### config.mk
export PLATFORM = asap7
export DESIGN_NAME = pio_fifo_flat
export DESIGN_NICKNAME = d
export VERILOG_FILES = /design/src/rtl/pio_fifo_if.sv /design/src/rtl/pio_fifo.sv /design/src/flat_wrapper.sv
export SDC_FILE = /design/constraint.sdc
export NUM_CORES = 1
export LEC_CHECK = 0
export ABC_AREA = 1
export BUFFER_PORTS_ARGS = -buffer_cell BUFx2_ASAP7_75t_R
export CAP_MARGIN = 20
export CORE_MARGIN = 0.75
export CORE_UTILIZATION = 65
export CORNER = WC
export CTS_CLUSTER_DIAMETER = 10
export DETAILED_ROUTE_END_ITERATION = 8
export GPL_ROUTABILITY_DRIVEN = 0
export PLACE_DENSITY = 0.84
export SLEW_MARGIN = 20
export SYNTH_ARGS = -nofsm -noshare
export SYNTH_HDL_FRONTEND = slang
export SYNTH_SLANG_ARGS = --single-unit
### constraint.sdc
# times in ps, capacitances in fF
create_clock -name iClk -period 805 [get_ports iClk]
set_clock_uncertainty 5 [all_clocks]
set_input_delay 80.5 -clock iClk [delete_from_list [all_inputs] [get_ports iClk]]
set_output_delay 80.5 -clock iClk [all_outputs]
set_load 2 [all_outputs]
### src/rtl/pio_fifo_if.sv
// PC/CPU side bus of pio_fifo: PC nibble strobes plus CPU port read/write strobes.
interface pio_fifo_if #(parameter int PORT_W = 4);
    logic [3:0]        iPData;
    logic [4:0]        iCtrl;
    logic [7:0]        oPData;
    logic [PORT_W-1:0] iAddr;
    logic [15:0]       iData;
    logic              iREnb;
    logic              iWEnb;
    logic [15:0]       oData;

    modport master (output iPData, iCtrl, iAddr, iData, iREnb, iWEnb,
                    input  oPData, oData);
    modport slave  (input  iPData, iCtrl, iAddr, iData, iREnb, iWEnb,
                    output oPData, oData);
endinterface

### src/rtl/pio_fifo.sv
// Nibble-wide PC link bridged to a CPU port bus through two show-ahead FIFOs.
// Optional PIO_READ_ACK_EN: falling iCtrl[3] while Cmd==R_DATA acknowledges (pops) the output FIFO.
module pio_fifo_q #(
    parameter int DW = 12,
    parameter int AW = 2
) (
    input  logic          iClk,
    input  logic          iRst,
    input  logic          iClr,
    input  logic          iPush,
    input  logic          iPop,
    input  logic [DW-1:0] iDin,
    output logic [DW-1:0] oHead,
    output logic [AW:0]   oCount,
    output logic          oFull,
    output logic          oEmpty,
    output logic          oOvf
);
    localparam int N = 1 << AW;

    logic [DW-1:0] mem [N];
    logic [AW-1:0] rdPtr, wrPtr;
    logic [AW:0]   cnt;
    logic          ovf;
    logic          doPop, doPush;

    assign oFull  = (cnt == (AW+1)'(N));
    assign oEmpty = (cnt == '0);
    // Pop is resolved first so a full FIFO can still accept a same-cycle push.
    assign doPop  = iPop & ~oEmpty;
    assign doPush = iPush & (~oFull | doPop);

    always_ff @(posedge iClk or posedge iRst) begin
        if (iRst) begin
            rdPtr <= '0;
            wrPtr <= '0;
            cnt   <= '0;
            ovf   <= 1'b0;
        end else if (iClr) begin
            rdPtr <= '0;
            wrPtr <= '0;
            cnt   <= '0;
            ovf   <= 1'b0;
        end else begin
            if (doPop)  rdPtr <= rdPtr + AW'(1);
            if (doPush) wrPtr <= wrPtr + AW'(1);
            if (doPush && !doPop)      cnt <= cnt + (AW+1)'(1);
            else if (doPop && !doPush) cnt <= cnt - (AW+1)'(1);
            if (iPush && !doPush) ovf <= 1'b1;
        end
    end

    always_ff @(posedge iClk) begin
        if (doPush && !iClr) mem[wrPtr] <= iDin;
    end

    assign oHead  = oEmpty ? '0 : mem[rdPtr];
    assign oCount = cnt;
    assign oOvf   = ovf;
endmodule

module pio_fifo #(
    parameter int DEPTH_LOG2 = 2,
    parameter int PORT_W     = 4
) (
    input logic       iClk,
    input logic       iRst,
    pio_fifo_if.slave bus
);
    localparam logic [3:0] W_PORT = 4'h1;
    localparam logic [3:0] W_DATA = 4'h2;
    localparam logic [3:0] R_PORT = 4'h9;
    localparam logic [3:0] R_DATA = 4'hA;
    localparam logic [3:0] R_NEXT = 4'hB;
    localparam logic [3:0] R_STAT = 4'hC;
    localparam int EW = PORT_W + 8;

    logic              setCmd, setL, setH, clr;
    logic [3:0]        cmd, lowNib, highNib;
    logic [PORT_W-1:0] portIn;
    logic              wrHi, wrHiD, wrHiDD, nxtSig, nxtD, nxtDD;
    logic              inPush, outPop;

    logic [EW-1:0]       inHead, outHead;
    logic [DEPTH_LOG2:0] inCount, outCount;
    logic                inFull, inEmpty, inOvf, outFull, outEmpty, outOvf;
    logic [3:0]          inPortNib, outPortNib, outCntSat;
    logic [4:0]          outCnt5;
    logic [7:0]          unusedBits;

    assign setCmd = bus.iCtrl[1] & ~bus.iCtrl[0];
    assign setL   = bus.iCtrl[2] &  bus.iCtrl[0];
    assign setH   = bus.iCtrl[3] & ~bus.iCtrl[0];
    assign clr    = bus.iCtrl[4];
    assign wrHi   = (cmd == W_DATA) & setH;
    assign nxtSig = setCmd & (bus.iPData == R_NEXT);
    assign unusedBits = bus.iData[15:8];

    always_ff @(posedge iClk or posedge iRst) begin
        if (iRst) begin
            cmd     <= '0;
            portIn  <= '0;
            lowNib  <= '0;
            highNib <= '0;
            wrHiD   <= 1'b0;
            wrHiDD  <= 1'b0;
            nxtD    <= 1'b0;
            nxtDD   <= 1'b0;
        end else begin
            if (setCmd) cmd <= bus.iPData;
            if (cmd == W_PORT && setL) portIn <= bus.iPData[PORT_W-1:0];
            if (clr) begin
                lowNib  <= '0;
                highNib <= '0;
            end else if (cmd == W_DATA) begin
                if (setL) lowNib  <= bus.iPData;
                if (setH) highNib <= bus.iPData;
            end
            wrHiD  <= wrHi;
            wrHiDD <= wrHiD;
            nxtD   <= nxtSig;
            nxtDD  <= nxtD;
        end
    end

    // Push lands one cycle after the high-nibble strobe, once the stage holds it.
    assign inPush = wrHiD & ~wrHiDD;

`ifdef PIO_READ_ACK_EN
    logic ackD, ackDD;
    always_ff @(posedge iClk or posedge iRst) begin
        if (iRst) begin
            ackD  <= 1'b0;
            ackDD <= 1'b0;
        end else begin
            ackD  <= bus.iCtrl[3];
            ackDD <= ackD;
        end
    end
    assign outPop = (nxtD & ~nxtDD) | (ackDD & ~ackD & (cmd == R_DATA));
`else
    assign outPop = nxtD & ~nxtDD;
`endif

    pio_fifo_q #(.DW(EW), .AW(DEPTH_LOG2)) uInQ (
        .iClk(iClk), .iRst(iRst), .iClr(clr),
        .iPush(inPush), .iPop(bus.iREnb),
        .iDin({portIn, highNib, lowNib}),
        .oHead(inHead), .oCount(inCount), .oFull(inFull), .oEmpty(inEmpty), .oOvf(inOvf)
    );

    pio_fifo_q #(.DW(EW), .AW(DEPTH_LOG2)) uOutQ (
        .iClk(iClk), .iRst(iRst), .iClr(clr),
        .iPush(bus.iWEnb), .iPop(outPop),
        .iDin({bus.iAddr, bus.iData[7:0]}),
        .oHead(outHead), .oCount(outCount), .oFull(outFull), .oEmpty(outEmpty), .oOvf(outOvf)
    );

    always_comb begin
        inPortNib  = '0;
        outPortNib = '0;
        inPortNib[PORT_W-1:0]  = inHead[EW-1:8];
        outPortNib[PORT_W-1:0] = outHead[EW-1:8];
        outCnt5    = 5'(outCount);
        outCntSat  = (outCnt5 > 5'd15) ? 4'hF : outCnt5[3:0];
    end

    assign bus.oData = {inEmpty, outFull, inOvf, outOvf, inPortNib, inHead[7:0]};

    always_comb begin
        bus.oPData = 8'h00;
        case (cmd)
            R_PORT:  bus.oPData = {outEmpty, outOvf, 2'b00, outPortNib};
            R_DATA:  bus.oPData = outHead[7:0];
            R_STAT:  bus.oPData = {inFull, inEmpty, outFull, outEmpty, outCntSat};
            default: bus.oPData = 8'h00;
        endcase
    end
endmodule

### src/flat_wrapper.sv
// flat-port wrapper written by rule: the top's interface ports become plain ports
module pio_fifo_flat 
#(
    parameter int DEPTH_LOG2 = 2,
    parameter int PORT_W     = 4
)
  (iClk, iRst, bus_iPData, bus_iCtrl, bus_iAddr, bus_iData, bus_iREnb, bus_iWEnb, bus_oPData, bus_oData);
  pio_fifo_if #(.PORT_W(PORT_W)) bus_i ();
  input logic iClk;
  input logic iRst;
  input wire logic [$bits(bus_i.iPData)-1:0] bus_iPData;
  input wire logic [$bits(bus_i.iCtrl)-1:0] bus_iCtrl;
  input wire logic [$bits(bus_i.iAddr)-1:0] bus_iAddr;
  input wire logic [$bits(bus_i.iData)-1:0] bus_iData;
  input wire logic [$bits(bus_i.iREnb)-1:0] bus_iREnb;
  input wire logic [$bits(bus_i.iWEnb)-1:0] bus_iWEnb;
  output wire logic [$bits(bus_i.oPData)-1:0] bus_oPData;
  output wire logic [$bits(bus_i.oData)-1:0] bus_oData;
  assign bus_i.iPData = bus_iPData;
  assign bus_i.iCtrl = bus_iCtrl;
  assign bus_i.iAddr = bus_iAddr;
  assign bus_i.iData = bus_iData;
  assign bus_i.iREnb = bus_iREnb;
  assign bus_i.iWEnb = bus_iWEnb;
  assign bus_oPData = bus_i.oPData;
  assign bus_oData = bus_i.oData;
  pio_fifo #(.DEPTH_LOG2(DEPTH_LOG2), .PORT_W(PORT_W)) u_core (.iClk(iClk), .iRst(iRst), .bus(bus_i));
endmodule
# After elaboration in Yosys (flattened, before gate mapping)
# Memories as Yosys holds them, arrays and structs flattened.
# Cells that the tools add are included.
[op_classes] addsub=8 eq_ne=8 muxes=31 bitwise=20 n_reduce_logical=29
[op_table] cell="$mux 12" count=2
[op_table] cell="$mux 4" count=6
[op_table] cell="$pmux 8 s3" count=1
[op_table] cell="$mux 3" count=6
[op_table] cell="$reduce_bool 2->1" count=9
[op_table] cell="$eq 4x4->1 const B" count=4
[op_table] cell="$mux 2" count=8
[op_table] cell="$and 1x1->1" count=11
[op_table] cell="$logic_and 1x1->1" count=9
[op_table] cell="$add 2x1->2 const B" count=4
[op_table] cell="$mux 1" count=8
[op_table] cell="$not 1->1" count=7
[op_table] cell="$add 3x1->3 const B" count=2
[op_table] cell="$eq 3x3->1 const B" count=2
[op_table] cell="$logic_not 3->1" count=2
[op_table] cell="$reduce_bool 3->1" count=2
[op_table] cell="$sub 3x1->3 const B" count=2
[op_table] cell="$logic_not 1->1" count=5
[op_table] cell="$eq 4x1->1 const B" count=1
[op_table] cell="$eq 4x2->1 const B" count=1
[op_table] cell="$reduce_and 2->1" count=2
[op_table] cell="$or 1x1->1" count=2
[totals] register_bits=36 ramBits=96 in_bits=33 out_inout_bits=24 word_cells=114 n_memories=2
[memory_table] name="u_core.uInQ.mem" words=4 width=12 read_ports=1 rd_clocked_by_memory_dff=0 wr=1 line_no="pio_fifo.sv:21" text="logic [DW-1:0] mem [N];"
[memory_table] name="u_core.uOutQ.mem" words=4 width=12 read_ports=1 rd_clocked_by_memory_dff=0 wr=1 line_no="pio_fifo.sv:21"

# Logic depth before layout (Yosys ltp)
# Gate-level depths: netlist of the first run.
[depth] word_depth=10 depth_mapped=10

# Hierarchy
# A second synthesis of the first run with hierarchy kept.
[hier_totals] cells_unflattened=744 hier_area_um2=103.576
[modules_own_cells] module="pio_fifo_q" n_inst=2 cells_per_inst=300 area_per_inst_um2=41.436 seq_area_each_um2=17.029
[modules_own_cells] module="pio_fifo" n_inst=1 cells_per_inst=144 area_per_inst_um2=20.704 seq_area_each_um2=7.582

# Worst setup path after synthesis of the first run
# No wires, ideal clock.
[synth_timing] path_kind="reg-to-reg" from="reg u_core.uOutQ.cnt[2], in the netlist u_core.uOutQ.oCount[2]" to="reg u_core.uOutQ.cnt[2], in the netlist u_core.uOutQ.oCount[2]" t_arrival_ps=475.4 path_slack_ps=287.5 stages_incl_launch_ff=11 period_less_slack_ps=517.5 path_cell_list="DFFASRHQNx1 INVx2 AND3x1 BUFx3 AOI21x1 NAND2x2 FAx1 XOR2x2 NOR3x1 NOR2x1 OAI21x1"
[synth_between] elab_cells_between_ends=17 classes_between="2 x add/sub; 1 x eq/ne; 3 x mux; 5 x bitwise; 6 x reduce/logical"
[synth_rtl] item="start: declaration" line_no="pio_fifo.sv:23" text="logic [AW:0] cnt;"
[synth_rtl] item="start signal: assignment" line_no="pio_fifo.sv:47" text="if (doPush && !doPop) cnt <= cnt + (AW+1)'(1);"
[synth_rtl] item="start signal: assignment" line_no="pio_fifo.sv:48" text="else if (doPop && !doPush) cnt <= cnt - (AW+1)'(1);"
[synth_rtl] item="$eq 3x3->1 (*)" line_no="pio_fifo.sv:27" text="assign oFull = (cnt == (AW+1)'(N));"
[synth_rtl] item="net u_core.outFull" line_no="pio_fifo.sv:86" text="logic inFull, inEmpty, inOvf, outFull, outEmpty, outOvf;"
[synth_rtl] item="$not 1->1 (*)" line_no="pio_fifo.sv:31" text="assign doPush = iPush & (~oFull | doPop);"
[synth_rtl] item="$or 1x1->1 (*)" line_no="pio_fifo.sv:31"
[synth_rtl] item="$and 1x1->1 (*)" line_no="pio_fifo.sv:31"
[synth_rtl] item="$logic_and 1x1->1 or $logic_not 1->1 (tied branches)" line_no="pio_fifo.sv:47, pio_fifo.sv:48"
[synth_rtl] item="$mux 3 or $logic_and 1x1->1 (tied branches)" line_no="pio_fifo.sv:47, pio_fifo.sv:48"
[synth_rtl] item="$mux 3 or $reduce_bool 3->1 (tied branches)"
# The timed path passes the listed nets; every way through them passes the cells marked *. The select of a mux whose other input is x is not followed.
# A chain may end at the register's enable or synchronous reset.

# Worst setup path after layout of the first run
[layout_timing] from="reg u_core.uInQ.rdPtr[0]" to="out bus_oData[1]"
[layout_between] elab_chain_len=2
[layout_rtl] item="start: declaration" line_no="pio_fifo.sv:22" text="logic [AW-1:0] rdPtr, wrPtr;"
[layout_rtl] item="start signal: assignment" line_no="pio_fifo.sv:45" text="if (doPop) rdPtr <= rdPtr + AW'(1);"
[layout_rtl] item="$mem_v2 4x12"
[layout_rtl] item="$mux 12" line_no="pio_fifo.sv:57" text="assign oHead = oEmpty ? '0 : mem[rdPtr];"
[layout_rtl] item="end: declaration" line_no="flat_wrapper.sv:18" text="output wire logic [$bits(bus_i.oData)-1:0] bus_oData;"
# No other way between the ends.

==> flow_metrics.py, run 1 <==
metrics = {
    "outcome": {
        "outcome": "finished, final reports clean",
    },
    "die": {
        "die_area_um2": 195.1,
        "core_um2": 150.9,
        "start_util": 0.6698,
        "std_cell_rows": 45,
        "pin_count": 57,
        "fp.dieW_um": 13.97,
        "fp.dieH_um": 13.97,
    },
    "power": {
        "peakVddDrop_mv": 1.884,
        "p_leak_nw": 1314,
        "powerDensity_mw_per_mm2": 5398,
    },
    "drt": {
        "highest_layer": "M5",
        "finalWirelength_um": 1887,
        "dr_wl_m4_um": 171,
        "ant_nets": 0,
        "drc": 0,
        "drtPass1Iterations": 3,
        "viasPerCell": 7.112,
        "drt_iter0_drc": 130,
        "vias": 7020,
        "wl_m2_um": 611,
        "post_drt_wl_per_cell_um": 1.912,
        "dr_wl_m3_um": 1063,
    },
    "setup_path": {
        "crit_required_ps": 720,
        "reg2reg_setup_slack_ps": 262,
        "r2r_start": "u_core.uInQ.oCount[0]$_DFFE_PP0P_",
        "worst-setup-path-type": "flop to output port",
        "endpoint_kind": "output port",
        "reg2reg_to": "u_core.uInQ.mem[0][6]$_DFFE_PP_",
        "cp.arrival_ps": 602,
        "setup.worst_path.end": "bus_oData[1]",
        "start_kind": "flop",
        "worst-path-max-fanout": 28,
        "r2r_cells": 7,
        "startpoint": "u_core.uInQ.rdPtr[0]$_DFFE_PP0P_",
    },
    "timing": {
        "final-setup-viol-count": 0,
        "fin_setup_tns_ps": 0,
        "maxSlewHeadroom": 0.2795,
        "fmax_mhz": 1454,
        "worstMarginPinSlew_ps": 230.6,
        "hold_violations": 0,
        "finalCriticalPeriod_ps": 687.5,
        "final.period_utilization": 0.8541,
        "slew_viol_final": 0,
        "rsz0062_at_grt": "no",
    },
    "job": {
        "cap_viol_max_count": 0,
    },
    "min_path": {
        "hold_depth": 3,
        "hold_class": "input pin to flop",
    },
    "final_layout": {
        "final_core_util": 0.7596,
        "layout-drive-gt1-share": 0.1895,
        "nets": 919,
        "final_common_cell": "OAI21x1",
        "antenna_cells": 0,
        "area_growth_pct": 13.42,
        "finalInstanceArea_um2": 114.6,
        "layout_common_cells": "OAI21x1 (127), AO21x1 (124), INVx1 (108)",
    },
    "synthesis": {
        "syn_area_um2": 101.1,
        "synthArstFlopShare": 0.2727,
        "synth-seq-area-share": 0.4120,
        "synth_area_per_cell_um2": 0.1276,
        "synth_comb_area_leader": "compound AO/OA/AOI/OAI gates",
        "synth_compound_area_frac": 0.3035,
        "synth-xor-area-share": 0.003174,
        "synth_flop_cell": "DFFHQNx1",
        "synthAdderAreaFrac": 0.004039,
        "syn_inst": 792,
        "ys_warn_count": 1,
        "ys_types": 28,
        "synthSimpleGateAreaFrac": 0.1854,
        "yosys_register_bits": 132,
    },
    "global_route": {
        "grt_pass1_vias": 6676,
        "track_usage": 0.1249,
        "grt_start_max_net_pins": 37,
        "grt_pass1_wl_um": 3109,
        "gr-total-overflow": 0,
    },
    "clock_tree": {
        "cts-root-buf": "BUFx4",
        "cts_setup_buffers": 0,
        "cts_resized": 0,
        "clk_latency_ps": 124,
        "clockBufferDepth": 2,
        "numCtsBuffers": 17,
        "cts_tree": "done",
        "hold_buffers": 18,
        "ctsHtreeMaxLevel": 4,
        "cts.sinks": 132,
        "path_clk_slew_ps": 22,
    },
    "placed_design": {
        "port_buffers": 48,
        "hpwlAfterDp_um": 1319,
        "placed_cell_area_um2": 105.4,
    },
}
## per-layer routing
layer  track usage  up-vias
M1               -     2735
M2          0.2454     3817
M3          0.2915      408
M4         0.03158       60
M5         0.03132        0
M6               0        0
M7               0        -
## Yosys cell counts, types with 3 or more instances
cell type	number	area share
AND2x2	20	0.017
AND3x1	18	0.016
AND4x1	3	0.0030
AO21x1	124	0.11
AOI21x1	17	0.020
AOI22x1	3	0.0043
BUFx2	34	0.025
BUFx3	8	0.0069
BUFx6f	7	0.010
DFFASRHQNx1	36	0.14
DFFHQNx1	96	0.28
INVx1	109	0.047
INVx2	3	0.0017
NAND2x1	85	0.074
NAND2x2	6	0.0087
NAND3x1	9	0.014
NOR2x1	25	0.022
OA21x2	14	0.014
OAI21x1	127	0.15
OAI22x1	8	0.012
OR3x1	29	0.025
## report_power, final
group / total, mW / switching [mW] / internal [mW]
registers: 0.234 / 0.0279 / 0.205
clock network: 0.186 / 0.0596 / 0.126
logic: 0.199 / 0.104 / 0.0939
total: 0.619 / 0.192 / 0.426
## per-stage QoR
stage                     power (mW)  hold WS, ps  cells  setup WS [ps]
after floorplan               0.3997        66.37    827          287.5
after global placement        0.4267        68.24    921          226.2
after detailed placement      0.4331        69.33    925          213.0
after CTS                     0.6173        7.020    975          116.6
after global routing          0.6377        4.110    987          91.06
final                         0.6187        10.31    987          117.5
## sequential cells by signal, summed over array words and instances (netlist names), 3 cells and up
name                 cells
u_core.uInQ.mem         48
u_core.uOutQ.mem        48
u_core.cmd               4
u_core.highNib           4
u_core.lowNib            4
u_core.portIn            4
u_core.uInQ.oCount       3
u_core.uOutQ.oCount      3
## worst max-delay path, cell delays in order, from the launching register on
cell	delay, ps
DFFASRHQNx1	81
BUFx2	93
INVx1	74
BUFx6f	52
BUFx4f	38
AO21x1	36
AO21x1	36
AOI21x1	20
BUFx2	40
## worst min-delay path by stage
stage | slack (ps) | from | to
2_1_floorplan | 66 | u_core.nxtD$_DFF_PP0_ | u_core.nxtDD$_DFF_PP0_
3_3_place_gp | 68 | u_core.wrHiD$_DFF_PP0_ | u_core.wrHiDD$_DFF_PP0_
3_5_place_dp | 69 | u_core.wrHiD$_DFF_PP0_ | u_core.wrHiDD$_DFF_PP0_
4_1_cts | 7 | bus_iCtrl[1] | u_core.cmd[0]$_DFFE_PP0P_
5_1_grt | 4 | bus_iCtrl[1] | u_core.cmd[0]$_DFFE_PP0P_
6_report | 10 | bus_iCtrl[1] | u_core.cmd[0]$_DFFE_PP0P_
## cell families after synthesis
logic type | Yosys count
other | 1
adders and majority gates | 2
buffers and inverters | 162
and+or+nand+nor | 200
AOI/OAI and AO/OA | 293
DFF | 132
xor gates and xnor gates | 2
## layout make-up
cell class                 count  area [um2]
clock inverter                 2      0.1458
sequential                   132       41.64
timing repair buffer          88       7.348
tap                           90       2.624
tie                           36       1.575
fill                         710       36.28
clock buffer                  30       6.197
multi-input combinational    497       50.14
inverter                     112       4.957
Note: power is estimated with default switching activity, not from simulation.
==> inputs of run 2 (changes only) <==
ABC_AREA = not set   (was 1)
==> flow_metrics.py, run 2 <==
metrics = {
    "clock_tree": {
        "clockBufferDepth": 2,
        "numCtsBuffers": 17,
        "cts_tree": "done",
        "cts_setup_buffers": 0,
        "path_clk_slew_ps": 20,
        "clk_latency_ps": 122,
        "cts.sinks": 132,
        "cts-root-buf": "BUFx4",
        "ctsHtreeMaxLevel": 4,
    },
    "drt": {
        "finalWirelength_um": 1661,
        "drt_iter0_drc": 118,
        "viasPerCell": 7.087,
        "dr_wl_m3_um": 831,
        "post_drt_wl_per_cell_um": 1.868,
        "highest_layer": "M5",
        "ant_nets": 0,
        "drc": 0,
        "wl_m2_um": 617,
        "vias": 6300,
        "dr_wl_m4_um": 175,
        "drtPass1Iterations": 4,
    },
    "final_layout": {
        "layout-drive-gt1-share": 0.3633,
        "n_fill_cell": 712,
        "antenna_cells": 0,
        "finalInstanceArea_um2": 105.2,
        "final_common_cell": "NAND2x1",
        "nets": 823,
        "layout_common_cells": "NAND2x1 (121), DFFHQNx1 (96), OA21x2 (81)",
        "top_regs": "u_core.uInQ.mem x48, u_core.uOutQ.mem x48",
        "area_growth_pct": 12.59,
    },
    "power": {
        "p_total_mw": 0.5647,
        "p_seq_frac": 0.388,
        "combPwrFrac": 0.304,
        "p_leak_nw": 1276,
        "swShare": 0.2837,
        "switchingPower_mw": 0.1602,
        "p_clk_frac": 0.309,
        "power.internal_mw": 0.4032,
        "powerDensity_mw_per_mm2": 5366,
        "peakVddDrop_mv": 1.960,
    },
    "setup_path": {
        "worst-setup-path-type": "flop to output port",
        "r2r_cells": 9,
        "worst-path-max-fanout": 13,
        "start_kind": "flop",
        "crit_required_ps": 720,
        "cp.arrival_ps": 579,
        "endpoint_kind": "output port",
    },
    "timing": {
        "maxSlewHeadroom": 0.2310,
        "rsz0062_at_grt": "no",
        "final.period_utilization": 0.8250,
        "fin_setup_tns_ps": 0,
        "worstMarginPinSlew_ps": 246.1,
        "setup_slack_ps": 140.8,
        "finalCriticalPeriod_ps": 664.2,
        "final-setup-viol-count": 0,
        "fmax_mhz": 1506,
        "whs_ps": 9.041,
        "slew_viol_final": 0,
        "hold_violations": 0,
    },
    "min_path": {
        "hold_depth": 3,
        "hold_class": "input pin to flop",
    },
    "synthesis": {
        "syn_inst": 710,
        "ys_top_cells_by_count": "NAND2x1 (121), DFFHQNx1 (96), OA21x2 (81)",
        "yosysMostFrequentCell": "NAND2x1",
        "synth_area_leader_cell": "DFFHQNx1",
        "ys_warn_count": 1,
        "syn_area_um2": 93.46,
        "synth_area_per_cell_um2": 0.1316,
        "synth_area_leaders": "DFFHQNx1 (30%), DFFASRHQNx1 (15%), NAND2x1 (11%)",
        "yosys_register_bits": 132,
        "synth_flop_cell": "DFFHQNx1",
        "ys_types": 30,
        "synth-seq-area-share": 0.4456,
        "synth_top_area_frac": 0.2995,
        "synthArstFlopShare": 0.2727,
    },
    "die": {
        "std_cell_rows": 44,
        "fp.dieH_um": 13.49,
        "core_um2": 141.8,
        "fp.dieW_um": 13.49,
        "start_util": 0.6592,
        "pin_count": 57,
        "die_area_um2": 182.0,
    },
    "global_route": {
        "grt_pass1_wl_um": 2712,
        "grt_pass1_vias": 5939,
        "gr-total-overflow": 0,
        "grt_start_max_net_pins": 51,
        "track_usage": 0.1170,
    },
    "placed_design": {
        "placed_cell_area_um2": 97.45,
        "hpwlAfterDp_um": 1137,
        "pre_cts_ws_ps": 224.2,
        "port_buffers": 48,
    },
    "job": {
        "cap_viol_max_count": 0,
    },
    "outcome": {
        "outcome": "finished, final reports clean",
    },
}
-- run 2: worst paths after layout --
path                                                    from                                 end  slack, ps
max                        u_core.uOutQ.rdPtr[1]$_DFFE_PP0P_                       bus_oPData[0]        141
min                                                bus_iREnb        u_core.uInQ.oOvf$_DFFE_PP0P_          9
max reg2reg                u_core.uInQ.oCount[0]$_DFFE_PP0P_   u_core.uInQ.oCount[2]$_DFFE_PP0P_        241
min reg2reg                  u_core.uInQ.mem[2][6]$_DFFE_PP_     u_core.uInQ.mem[2][6]$_DFFE_PP_         76
max in group asynchronous                               iRst        u_core.portIn[0]$_DFFE_PP0P_        656
min in group asynchronous                               iRst  u_core.uOutQ.oCount[0]$_DFFE_PP0P_         12
-- run 2: cell families (layout without fill, tap and decap cells) --
logic type | count (synthesis) | after routing | synth area share
adder cells (fa/ha/maj) | 2 | 2 | 0.004368
AND/OR/NAND/NOR | 218 | 218 | 0.2083
other | 1 | 36 | 0.0004680
XOR/XNOR | 5 | 5 | 0.008580
buffers and inverters | 135 | 191 | 0.08409
AO/OA/AOI/OAI | 217 | 217 | 0.2487
flip-flops | 132 | 132 | 0.4456
-- run 2: worst max-delay path: stages, from the launching register on --
cell and delay, ps:
DFFASRHQNx1 80, BUFx2 62, INVx1 81, OA211x2 90
AO21x1 41, AO222x2 65, BUFx2 36
-- run 2: per-layer routing --
metal	track usage	up-vias
M2	0.2747	3406
M7	0	-
M5	0.03066	0
M4	0.02928	49
M1	-	2464
M3	0.2366	381
M6	0	0
-- run 2: layout make-up --
cell class	instances	area, um2	share of cell area
Inverter	81	3.572	0.03395
Clock buffer	28	5.657	0.05376
Clock inverter	4	0.2916	0.002771
Timing Repair Buffer	78	6.007	0.05709
Tap cell	88	2.566	0.02439
Tie cell	36	1.575	0.01496
Multi-Input combinational cell	442	43.92	0.4173
Sequential cell	132	41.64	0.3957
-- run 2: what timing repair did --
item / in CTS / in global routing
hold endpoints to repair: 58 / 9
hold buffers: 17 / 2
resized for setup: 0 / 0
-- run 2: power by group through the flow --
stage	combinational (mW)	clock (mW)	sequential, mW
final	0.171	0.174	0.219
after global routing	0.180	0.180	0.221
after CTS	0.171	0.175	0.219
after detailed placement	0.169	0	0.223
after global placement	0.167	0	0.222
after floorplan	0.142	0	0.220
-- run 2: metrics by stage --
step                  util  std cells
floorplan                -        745
global placement    0.6874        836
detailed placement  0.6874        836
CTS                 0.7381        885
global route        0.7422        889
finish              0.7422        889
==> inputs of run 3 (changes only) <==
ABC_AREA = 1   (was not set)
CORE_UTILIZATION = 55   (was 65)
PLACE_DENSITY = 0.76   (was 0.84)
clock period = 570 ps   (was 805 ps; I/O delays follow)
==> flow_metrics.py, run 3 (synthesis results as in run 1) <==
metrics = {
    "drt": {
        "drt_iter0_drc": 153,
        "post_drt_wl_per_cell_um": 1.935,
        "viasPerCell": 7.126,
        "vias": 7290,
        "ant_nets": 0,
        "finalWirelength_um": 1980,
        "drc": 0,
        "drtPass1Iterations": 4,
    },
    "die": {
        "fp.dieH_um": 15.06,
        "die_area_um2": 226.7,
        "core_um2": 178.6,
        "start_util": 0.5659,
        "std_cell_rows": 49,
        "fp.dieW_um": 15.06,
        "pin_count": 57,
    },
    "timing": {
        "worstMarginPinSlew_ps": 224.0,
        "fmax_mhz": 1815,
        "hold_violations": 0,
        "whs_ps": 3.223,
        "final-setup-viol-count": 0,
        "maxSlewHeadroom": 0.2999,
        "fin_setup_tns_ps": 0,
        "final.period_utilization": 0.9666,
        "finalCriticalPeriod_ps": 551.0,
        "slew_viol_final": 0,
        "rsz0062_at_grt": "no",
    },
    "clock_tree": {
        "clockBufferDepth": 2,
        "ctsHtreeMaxLevel": 4,
        "cts_setup_buffers": 0,
        "numCtsBuffers": 17,
        "path_clk_slew_ps": 23,
        "cts_tree": "done",
        "clk_latency_ps": 125,
        "cts.sinks": 132,
        "cts-root-buf": "BUFx4",
    },
    "global_route": {
        "gr-total-overflow": 0,
        "grt_pass1_vias": 6761,
        "grt_pass1_wl_um": 3182,
        "grt_start_max_net_pins": 37,
        "track_usage": 0.1097,
    },
    "setup_path": {
        "worst-setup-path-type": "flop to output port",
        "path_cells": "BUFx3, AND2x2, OAI22x1, NAND2x1, NAND3x1, BUFx2",
        "slowest_stage": "DFFASRHQNx1",
        "cp_slowest_stage_delay_ps": 102,
        "crit_required_ps": 508,
        "worst-path-buf-inv": 2,
        "worst-path-max-fanout": 31,
        "startpoint": "u_core.uOutQ.rdPtr[0]$_DFFE_PP0P_",
        "endpoint_kind": "output port",
        "cp.arrival_ps": 489,
        "r2r_start": "u_core.uInQ.oCount[0]$_DFFE_PP0P_",
        "cpLargestDelayFamily": "buffers and inverters",
        "start_kind": "flop",
    },
    "final_layout": {
        "area_growth_pct": 15.25,
        "finalInstanceArea_um2": 116.5,
        "nets": 947,
        "antenna_cells": 0,
        "top_regs": "u_core.uInQ.mem x48, u_core.uOutQ.mem x48",
        "layout_common_cells": "OAI21x1 (127), AO21x1 (124), BUFx2 (107)",
        "fin_cells": 1023,
        "layout-drive-gt1-share": 0.2173,
        "final_common_cell": "OAI21x1",
    },
    "power": {
        "p_total_mw": 0.8756,
        "powerDensity_mw_per_mm2": 7517,
        "switchingPower_mw": 0.2834,
        "combPwrFrac": 0.326,
        "p_leak_nw": 1325,
        "swShare": 0.3236,
        "p_clk_frac": 0.300,
        "power.internal_mw": 0.5909,
        "peakVddDrop_mv": 2.534,
        "p_seq_frac": 0.374,
    },
    "min_path": {
        "hold_class": "input pin to flop",
        "min_from": "bus_iCtrl[0]",
    },
    "placed_design": {
        "placed_cells": 947,
        "placed_cell_area_um2": 106.6,
        "port_buffers": 48,
        "hpwlAfterDp_um": 1368,
    },
    "outcome": {
        "outcome": "finished, final reports clean",
    },
    "job": {
        "cap_viol_max_count": 0,
    },
}
-- run 3: changes by cell type in the layout (fill, tap and decap cells not counted), moves of 6 or more --
cell / delta
OAI21x1: +124
OA21x2: -67
OA211x2: -51
NAND2x1: -36
BUFx2: +30
AOI21x1: -10
AO21x1: +78
NAND2x2: +6
INVx1: +26
NAND3x1: +8
AND2x2: -15
OAI22x1: +8
OR3x1: +21
-- run 3: what timing repair did --
action | CTS | global route
endpoints found under the hold margin | 98 | 4
endpoints found under the setup margin | 6 | 11
gates resized for setup | 2 | 2
hold buffers | 40 | 2
-- run 3: routing by layer --
metal  share of wire  vias up  wire (um)  global-route usage
M5             0.018        0         35             0.02495
M1                 -     2791          -                   -
M6                 0        0          0                   0
M4              0.11       48        225             0.02882
M3              0.50      461        994              0.2222
M2              0.37     3990        724              0.2585
M7                 0        -          0                   0
-- run 3: worst paths after layout --
kind	slack, ps	to	cells past startpoint
worst max-delay path	19	bus_oPData[0]	6
min in group asynchronous	12	u_core.uOutQ.oCount[2]$_DFFE_PP0P_	5
max in group asynchronous	426	u_core.highNib[3]$_DFFE_PP0P_	7
worst min-delay path	3	u_core.cmd[3]$_DFFE_PP0P_	4
worst min register to register	62	u_core.nxtDD$_DFF_PP0_	1
worst max register to register	66	u_core.uInQ.oCount[2]$_DFFE_PP0P_	9
-- run 3: cell type report --
cell class,count,area [um2]
clock buffer,23,5.438
clock inverter,9,0.8894
fill,912,62.13
inverter,112,5.001
multi-input combinational,497,50.14
sequential,132,41.64
tap,98,2.858
tie,36,1.575
timing repair buffer,116,8.938
-- run 3: power by group through the flow --
stage / Combinational [mW] / Sequential [mW] / Clock [mW]
floorplan: 0.236 / 0.328 / 0
global placement: 0.274 / 0.333 / 0
detailed placement: 0.281 / 0.334 / 0
CTS: 0.285 / 0.327 / 0.264
global route: 0.301 / 0.331 / 0.271
finish: 0.286 / 0.328 / 0.262
-- run 3: worst register-to-register path, stage delays in order, from the launching register on --
cell and delay (ps):
DFFASRHQNx1 117, NAND2x2 46, NOR2x2 29, AOI21x1 68, NAND2x2 45, FAx1 46, XOR2x2 53, INVx1 19
AOI22x1 20, OAI21x1 24
-- run 3: metrics by stage --
step	utilization	setup WS (ps)
after floorplan	-	52.51
after global placement	0.5955	77.11
after detailed placement	0.5970	67.92
after CTS	0.6489	10.90
after global routing	0.6522	1.993
final	0.6522	19.02
